--- src/rtl/microsequencer.sv ---
// ---------------------------------------------------------------------------
// microsequencer
//
// Steps the CPU through its microcode T-states. T0 and T1 issue the fixed
// fetch microinstructions; T2..T7 issue the word read from the microcode ROM
// at {opcode, tstate}. The sequencer latches the ALU flags on EO cycles and
// turns the jump bits of the current microinstruction into a PC-load strobe.
//
// Optional feature: define SEQ_WAIT_EN to enable device wait states. Without
// it, stall is tied low and dev_busy is ignored.
//
// Ports:
//   clk        system clock, rising edge
//   reset_n    asynchronous active-low reset
//   opcode     IR high byte, stable from T2 onward
//   rom_addr   microcode ROM address {opcode, tstate}
//   rom_data   microcode ROM data (asynchronous read)
//   alu_c/z/n  live ALU carry / zero / negative
//   dev_busy   device not ready (only with SEQ_WAIT_EN)
//   uinstr     current microinstruction, to the control decoder
//   tstate     current T-state
//   flags      latched flags {C,Z,N}
//   pc_load    jump taken in the current microinstruction
//   stall      wait state in progress
// ---------------------------------------------------------------------------
module microsequencer #(
    parameter logic [15:0] FETCH0 = 16'h0040,
    parameter logic [15:0] FETCH1 = 16'h3480
) (
    input  logic        clk,
    input  logic        reset_n,
    input  logic [7:0]  opcode,
    output logic [10:0] rom_addr,
    input  logic [15:0] rom_data,
    input  logic        alu_c,
    input  logic        alu_z,
    input  logic        alu_n,
    input  logic        dev_busy,
    output logic [15:0] uinstr,
    output logic [2:0]  tstate,
    output logic [2:0]  flags,
    output logic        pc_load,
    output logic        stall
);

    logic [2:0] tstate_reg;
    logic [2:0] tstate_next;
    logic [2:0] flags_reg;
    logic [2:0] flags_next;

    logic eo;
    logic rt;

`ifndef SEQ_WAIT_EN
    // dev_busy has no function without wait states.
    logic unused_dev_busy;
    assign unused_dev_busy = dev_busy;
`endif

    // -----------------------------------------------------------------------
    // State register
    // -----------------------------------------------------------------------
    always_ff @(posedge clk or negedge reset_n) begin
        if (!reset_n) begin
            tstate_reg <= 3'd0;
            flags_reg  <= 3'd0;
        end else begin
            tstate_reg <= tstate_next;
            flags_reg  <= flags_next;
        end
    end

    // -----------------------------------------------------------------------
    // Next-state logic
    // -----------------------------------------------------------------------
    always_comb begin
        tstate_next = tstate_reg;
        flags_next  = flags_reg;
        if (!stall) begin
            // Natural 3-bit overflow gives the T7 -> T0 wrap.
            tstate_next = rt ? 3'd0 : tstate_reg + 3'd1;
            if (eo) begin
                flags_next = {alu_c, alu_z, alu_n};
            end
        end
    end

    // -----------------------------------------------------------------------
    // Output logic
    // -----------------------------------------------------------------------
    always_comb begin
        case (tstate_reg)
            3'd0:    uinstr = FETCH0;
            3'd1:    uinstr = FETCH1;
            default: uinstr = rom_data;
        endcase

        eo = uinstr[15];
        // RT only matters once the ROM drives uinstr; the fetch words never
        // carry it, but the T-state qualifier keeps a bad parameter harmless.
        rt = !eo && uinstr[11] && (tstate_reg > 3'd1);

`ifdef SEQ_WAIT_EN
        // bus_out (14:12) only means a source when EO is clear.
        stall = dev_busy && ((!eo && (uinstr[14:12] == 3'd6)) ||
                             (uinstr[8:6] == 3'd6));
`else
        stall = 1'b0;
`endif

        // Jumps evaluate against the latched flags {C,Z,N}, never the live
        // ALU outputs, so an EO+jump word sees the previous flags.
        pc_load = !stall &&
                  ((uinstr[5] && flags_reg[2]) ||
                   (uinstr[4] && flags_reg[1]) ||
                   (uinstr[3] && !flags_reg[1] && !flags_reg[0]) ||
                   (uinstr[2] && flags_reg[0]));
    end

    assign rom_addr = {opcode, tstate_reg};
    assign tstate   = tstate_reg;
    assign flags    = flags_reg;

endmodule
--- config.mk ---
export PLATFORM = ihp-sg13g2
export DESIGN_NAME = microsequencer
export DESIGN_NICKNAME = d
export VERILOG_FILES = /design/src/rtl/microsequencer.sv
export SDC_FILE = /design/constraint.sdc
export NUM_CORES = 1
export LEC_CHECK = 0
export BUFFER_PORTS_ARGS = -buffer_cell sg13g2_buf_2
export CORE_AREA = 20 20 83 86
export CTS_CLUSTER_DIAMETER = 60
export DETAILED_ROUTE_END_ITERATION = 8
export DIE_AREA = 0 0 103 106
export HOLD_SLACK_MARGIN = 0.08
export PLACE_DENSITY_LB_ADDON = 0.15
export SLEW_MARGIN = 0
export SYNTH_ARGS = -nofsm -noshare
export SYNTH_HDL_FRONTEND = slang
export SYNTH_SLANG_ARGS = --single-unit
--- constraint.sdc ---
create_clock -name clk -period 1.3 [get_ports clk]
set_input_delay 0.195 -clock clk [delete_from_list [all_inputs] [get_ports clk]]
set_output_delay 0.195 -clock clk [all_outputs]
set_load 0.01 [all_outputs]
==> reports/results.txt, run 1 <==
The run finished with clean final reports. The floorplan step set the die height to 106 um. Minimum clock period: 1150 ps. The final count of pins violating max slew is 0. The worst setup path is launched from a register. The layout overhead on the synthesized area came out at 41.1%.

The run gives 515 as the number of global-route vias before repair. Counting the fill cells in the layout gives 270. When the netlist entered floorplanning its net count stood at 88.

Setup violations remaining at the end of the flow were counted as 0. The worst hold path belongs to the class in2reg. The endpoint identified for the worst register-to-register timing path is flags[0].

The tree is rooted in a sg13g2_buf_2. The post-route clock period utilization was 88.6%; the count of yosys warnings during synthesis was 1. The maximum VDD drop was 4.57 mV. Summed over all failing endpoints, the final setup total negative slack is 0 ps. In this run the tightest slew margin relative to its limit is 94.0%. The total power was 1200 uW; the clock transition time at the flip-flop clock pins of the worst setup and hold paths was 40 ps. The run gives 4 as the detailed-router iteration count before antenna repair. The routed design has 2480 um of wire. The clock passes through at most 2 buffers. The synthesized design contains 6 register bits. The length of routed wiring on Metal2 came out at 1150 um. After detailed placement, the design holds a cell count of 92. Post-route DRC violation count: 0.

In the layout the commonest cells are 49 x sg13g2_buf_2, 12 x sg13g2_and2_1, 6 x sg13g2_dfrbpq_1. Entering global routing, the biggest net connects 9 pins. The run gives 0 as the number of antenna violations at the first check in global routing.

Of the cells placed in the final design, the portion with a size suffix greater than 1 is 53.7%. Buffers inserted during clock tree synthesis total 3. STA puts the critical path data required time at 1110 ps. The worst register-to-register path begins at tstate[1]. The measured slew at the worst slew-check pin works out to 151 ps. The leakage component of the power was 0.169 uW. The number of antenna diodes in the final layout is 0. The run gives 25 as the detailed router's first-iteration violation count. Across all layers, the routed design uses 460 vias. Measured in cells, the most critical reg-to-reg path has a length of 4. For the detailed-routed wire length on Metal4, the log shows 0 um. After floorplanning, the core was sized to cover 3770 um2.

After detailed routing, the number of vias per cell comes to 4.84. The die covers 10900 um2. The tools report the sort of element at the end of the critical path as a primary output.

The average wire length per cell after detail routing came out at 26.1 um. The worst setup path is of the reg2out kind. The design received a total of 0 well taps at floorplan. The average footprint of a synthesized cell is 14.0 um2, and the register area share after synthesis is 36.2%.

Global routing consumed, over all layers together, 3.13% of the routing resources. Measured on the finished design, the core utilization comes to 30.4%. For flop-to-flop paths, the worst setup slack is 340 ps.

TritonCTS built the clock tree. The congestion estimate from routability-driven global placement came to 0.557. CTS saw 6 sinks. The routed design uses 1330 um of Metal3 wire.

Setup repair after global routing left no endpoint under its margin. The count of buffers inserted at the top-level ports is 46. The logs give 95 for the number of cells in the finished layout apart from fillers and 868 MHz for the maximum clock frequency. The logs give 65 for the number of placed I/O pins and 813 um2 for the combined area of all synthesized cells.

Clock skew on the completed layout was measured at 3.08 ps. The count of nets left with antenna violations after detail routing was 0. The largest fanout on the critical path was 8. The count of cells resized by post-cts repair is 0, and the post-DP HPWL is 2230 um. The first global-routing pass estimated 3550 um of wire. The number of setup buffers added after CTS is 0. Clock latency on the worst-skew pair, taken at its later pin, is 140 ps.

In this run the power density over the cells is 1050 nW/um2. Leaving out fill and tap cells, the most frequent cell in the layout is sg13g2_buf_2. For the worst setup path, the data arrival time is 960 ps. Counting every instance in the synthesized netlist gives 58. The worst hold path terminates at flags[2].

Along the worst hold path, the cell count comes to 2. After synthesis, the netlist uses 18 different library cells. The number of max-cap violations was 0. The number of H-tree levels is 1, and the hold violation count in the final report is 0. The final layout contains 127 nets. In this run, post-CTS hold repair placed 0 buffers. The floorplan die width was 103 um. The number of max-fanout violations in the final report was 0. The starting utilization of the core area was 21.5%. The run gives 16 as the number of placement rows. The tools report the launch point of the worst hold path as alu_c.

The total overflow left after global routing is 0.
final cells by class:
| type | instances | area, um2 | area share, % |
|---|---|---|---|
| inverter | 1 | 5.44 | 0.475 |
| multi-input combinational | 36 | 381 | 33.2 |
| clock buffer | 3 | 27.2 | 2.37 |
| timing repair buffer | 48 | 432 | 37.7 |
| sequential | 6 | 294 | 25.6 |
| tie | 1 | 7.26 | 0.633 |
critical path: stages (launching register included):
cell	delay (ps)
sg13g2_dfrbpq_1	240
sg13g2_or2_2	170
sg13g2_buf_1	150
sg13g2_nand2_2	130
sg13g2_inv_1	50
sg13g2_buf_2	80
logic make-up (layout without fill, tap and decap cells):
group / Yosys count / in the layout / synth area share (%)
AND/OR/NAND/NOR: 22 / 22 / 23.7
buffers and inverters: 15 / 52 / 16.1
AO/OA/AOI/OAI: 9 / 9 / 12.5
flip-flops: 6 / 6 / 36.2
multiplexers: 4 / 4 / 8.93
other: 1 / 1 / 0.893
XOR/XNOR: 1 / 1 / 1.79
synth_stat cells, drive strengths merged:
master	instances	area share, %
a21o	4	6.3
a21oi	3	3.3
a221oi	1	1.8
and2	12	13
buf	14	15
dfrbpq	6	36
inv	1	0.67
mux2	4	8.9
nand2	4	4.0
nor2	3	2.7
nor2b	2	2.2
o21ai	1	1.1
or2	1	1.3
tielo	1	0.89
xor2	1	1.8
how the worst max path moves through the flow:
stage	start	end	slack, ps	depth (start not counted)
after floorplan	tstate[1]	uinstr[6]	440	4
after global placement	tstate[1]	uinstr[15]	320	5
after detailed placement	tstate[1]	uinstr[15]	290	5
after CTS	tstate[1]	uinstr[15]	130	5
after global routing	tstate[1]	uinstr[15]	30	5
final	tstate[1]	uinstr[15]	150	5
metal layers:
| metal | GRT usage [%] | vias to the layer above | share of wire (%) |
|---|---|---|---|
| Metal2 | 6.90 | 207 | 46 |
| Metal5 | 0 | - | 0 |
| Metal1 | - | 253 | - |
| Metal3 | 5.73 | 0 | 54 |
| Metal4 | 0.0460 | 0 | 0 |
power breakdown:
part / total, uW / internal, uW / switching, uW
registers: 445 / 375 / 70.5
clock network: 81.7 / 45.2 / 36.4
logic: 676 / 357 / 319
metrics by stage:
| step | instance area (um2) | hold slack (ps) | worst slack [ps] |
|---|---|---|---|
| 6_report | 1150 | 243 | 148 |
| 5_1_grt | 1150 | 233 | 26.0 |
| 4_1_cts | 1150 | 241 | 134 |
| 3_5_place_dp | 1120 | 334 | 286 |
| 3_3_place_gp | 1120 | 326 | 315 |
| 2_1_floorplan | 813 | 292 | 444 |
(Power assumes the default switching activity.)
==> run 2, diff against run 1 <==
ABC_AREA = 1   (was not set)
==> run 2 against run 1 <==
Effect of this change: non-clock buffer count did not move; wire length rose by 4.3%; fmax rose by 2.1%; setup slack improved by 24 ps; synthesized cell count rose by 22%; clock skew fell by 2.5 ps; register-to-register slack improved by 130 ps; utilization rose by 0.77 points; design area rose by 2.5%; combinational power fell by 3.1%; clock-buffer cell count did not move; cell count rose by 15%; largest cell class unchanged; largest power group unchanged.
==> reports/results.txt, run 2 <==
The floorplan die width was 103 um (unchanged); the placement-stage worst setup slack was 316 ps (+30.0 ps). The number of nets at the end of the flow was 141 (+11%). Largest fanout on the critical path: 8 (unchanged).

Minimum clock period: 1130 ps (-23.6 ps). Launch point of the critical path: tstate[1]. The leakage component of the power is 0.163 uW (-3.3%). Share of Yosys cell area claimed by the top area cell type: 36.2% (+0.081 points). By startpoint and endpoint, the worst setup path is classified as reg2out. Total power density per cell area: 995 nW/um2 (-5.1%). Via count: 495 (+7.6%). The number of placement rows came out at 16 (unchanged).

The share of layout cells above drive strength 1 came out at 47.7% (-6.0 points). The total of fill cells in the finished design was 286 (+5.9%). Setup repair after global routing left no endpoint under its margin. The run gives 0 ps (unchanged) as the total negative slack for setup checks. The flow ran to the end, and the final reports show no timing, DRC or antenna violations. The compound-gate portion of the synthesized area was 10.7% (-1.8 points); the count of buffers inserted at the top-level ports was 46 (unchanged).

The post-layout utilization of the core is 31.2% (+0.77 points), and the average wire length per cell after detail routing is 23.8 um (-9.1%). The post-synthesis share of cell area spent on xor and xnor gates came out at 1.79% (+0.0040 points). Total number of tap cells: 0 (unchanged). The worst path setup slack after routing is 172 ps (+23.6 ps), and the number of global-route vias before repair is 549 (+6.6%). The commonest non-fill, non-tap cell in the layout was sg13g2_buf_2.

For the count of different cell masters after synthesis, the log shows 15 (-3). The die outline area was 10900 um2 (unchanged); the number of inserted diodes was 0 (unchanged). The required time reported for the critical path endpoint is 1110 ps (about the same), and the number of sinks handled by clock tree synthesis is 6 (unchanged). The detailed-routed wire length on Metal4 was 3 um (+3 um). The number of max-fanout violations in the final report came out at 0 (unchanged). The number of storage elements in the synthesis netlist was 6 (unchanged). By area, the combinational part of the netlist is dominated by simple AND/OR/NAND/NOR gates.

The startpoint identified for the worst hold timing path is alu_n. In this run the worst hold path is classified as in2reg. The post-route DRC violation count came out at 0 (unchanged). Post-route clock period utilization: 86.8% (-1.8 points).

The tools report the post-DP HPWL as 2270 um (+1.7%). The measured slew at the worst slew-check pin was 177 ps (+25.9 ps); the maximum clock frequency was 886 MHz (+2.1%). The data arrival time of the critical path was 930 ps (-30 ps); the maximum VDD drop was 2.29 mV (-50%).

For the final count of negative-setup-slack endpoints, the log shows 0 (unchanged). For the total length of routed Metal3 wires, the log shows 1240 um (-7.0%). The global placer's final weighted congestion is 0.583 (+4.6%), and the maximum number of pins on one net before global-route repair is 9 (unchanged). The run gives 0 (unchanged) as the hold violation count in the final report. The commonest cells after synthesis are 12 x sg13g2_buf_1, 12 x sg13g2_inv_1, 10 x sg13g2_nor2_1. TritonCTS built the clock tree.

By area the synthesized netlist is led by sg13g2_dfrbpq_1 36%, sg13g2_buf_1 11%, sg13g2_nor2_1 8.9%. The tools report the total global routing overflow as 0 (unchanged). Overall track demand over capacity in global routing: 3.36% (+0.23 points). STA classifies the critical path endpoint as a primary output. Number of post-CTS setup repair buffers: 0 (unchanged). The logs give 0 (unchanged) for the final count of pins violating max slew and 92.9% (-1.0 points) for the relative max-transition margin. The average footprint of a synthesized cell is 11.4 um2 (-18%), and the clock latency on the worst-skew pair is 140 ps (about the same). The detailed router's first-iteration violation count came out at 8 (-68%). The area inside the core boundary is 3770 um2 (unchanged), and the synthesized netlist net count is 101 (+15%). The tools report the worst-case clock buffer depth as 2 (unchanged).

The per-cell via count in the routed design was 4.54 (-6.2%); the die height was 106 um (unchanged). The starting utilization of the core area came out at 21.5% (-0.048 points). The register area share after synthesis is 36.2% (+0.081 points), and the number of H-tree levels is 1 (unchanged). The portion of netlist area occupied by mux cells works out to 0% (-8.9 points). The number of max-cap violations came out at 0 (unchanged).

The logs give 65 (unchanged) for the number of placed I/O pins and 811 um2 (-0.22%) for the combined area of all synthesized cells. The nature of the critical path startpoint was a register. The worst clock skew was 0.562 ps (-2.52 ps). The total CTS buffers came out at 3 (unchanged). The number of antenna violations at the first check in global routing was 0 (unchanged). Clock transition time at the flip-flop clock pins of the worst setup and hold paths: 40 ps (about the same). For the number of instances in the synthesized netlist, the log shows 71 (+22%).

In the synthesized netlist the dominant register cell turns out to be sg13g2_dfrbpq_1. The run gives 1 (unchanged) as the count of yosys warnings during synthesis. The worst register-to-register path begins at tstate[1].

The logs give 0 (unchanged) for the count of cells resized by post-cts repair and 2 (-2) for the detailed-router iteration count before antenna repair. In the layout the commonest cells are 50 x sg13g2_buf_2, 12 x sg13g2_inv_1, 10 x sg13g2_nor2_1. The area growth from synthesis to layout is 45.0%. The global-route wire length before repair was 3830 um (+7.9%); the overall routed net length was 2590 um (+4.3%).

The run gives 1350 um (+17%) as the length of routed wiring on Metal2. The simple logic cell fraction of the synthesized area was 30.4% (+6.8 points); the count of nets left with antenna violations after detail routing was 0 (unchanged). The tree is rooted in a sg13g2_buf_2.

sg13g2_dfrbpq_1 takes more of the synthesized area than any other cell. The tools report the count of hold buffers inserted by post-cts repair as 0 (unchanged).
[run 2: changes by cell type in the layout (fill, tap and decap cells not counted), moves of 2 or more]
cell / before / now
sg13g2_a21oi_1: 3 / 1
sg13g2_and2_1: 12 / 0
sg13g2_inv_1: 1 / 12
sg13g2_mux2_1: 4 / 0
sg13g2_nand2_1: 3 / 7
sg13g2_nor2_1: 3 / 10
sg13g2_nor2b_1: 2 / 5
sg13g2_nor3_1: 0 / 6
sg13g2_o21ai_1: 1 / 3
[run 2: per-stage QoR]
stage | area (um2) | hold slack, ps | std cells | total power, uW
after detailed placement | 1150 | 320 | 106 | 1110
final | 1180 | 210 | 109 | 1170
after floorplan | 811 | 292 | 71 | 776
after global placement | 1150 | 321 | 106 | 1100
after CTS | 1180 | 213 | 109 | 1200
after global routing | 1180 | 208 | 109 | 1270
[run 2: final timing paths]
| kind | cells past startpoint | end | slack (ps) |
|---|---|---|---|
| setup / recovery | 5 | uinstr[8] | 170 |
| hold / removal | 3 | flags[0] | 210 |
| setup reg to reg | 5 | flags[2] | 470 |
| hold reg to reg | 2 | flags[2] | 320 |
| max in group asynchronous | 1 | tstate[2] | 1000 |
| min in group asynchronous | 1 | flags[2] | 280 |
[run 2: power by group]
part | switching (uW) | internal (uW)
Clock | 40.1 | 45.2
Sequential | 51.7 | 378
Combinational | 353 | 302
[run 2: area by class of cell]
type | count | area [um2] | area share, %
inverter | 12 | 65.3 | 5.56
sequential | 6 | 294 | 25.0
timing repair buffer | 48 | 434 | 36.9
clock buffer | 3 | 27.2 | 2.31
multi-input combinational | 39 | 348 | 29.6
tie | 1 | 7.26 | 0.617
[run 2: worst max-delay path: stages, from the launching register on]
cell	delay (ps)
sg13g2_dfrbpq_1	220
sg13g2_nor2_2	110
sg13g2_buf_2	140
sg13g2_buf_1	170
sg13g2_nor2b_1	60
sg13g2_buf_2	90
[run 2: cells by family after synthesis]
family	Yosys count
and+or+nand+nor	30
buffers and inverters	25
AOI/OAI and AO/OA	8
DFF	6
xor gates and xnor gates	1
other	1
[run 2: metal layers]
metal / vias up / part of all wire, % / GRT usage (%)
Metal1: 282 / - / -
Metal2: 209 / 52 / 7.95
Metal3: 4 / 48 / 5.69
Metal4: 0 / 0.12 / 0.138
Metal5: - / 0 / 0
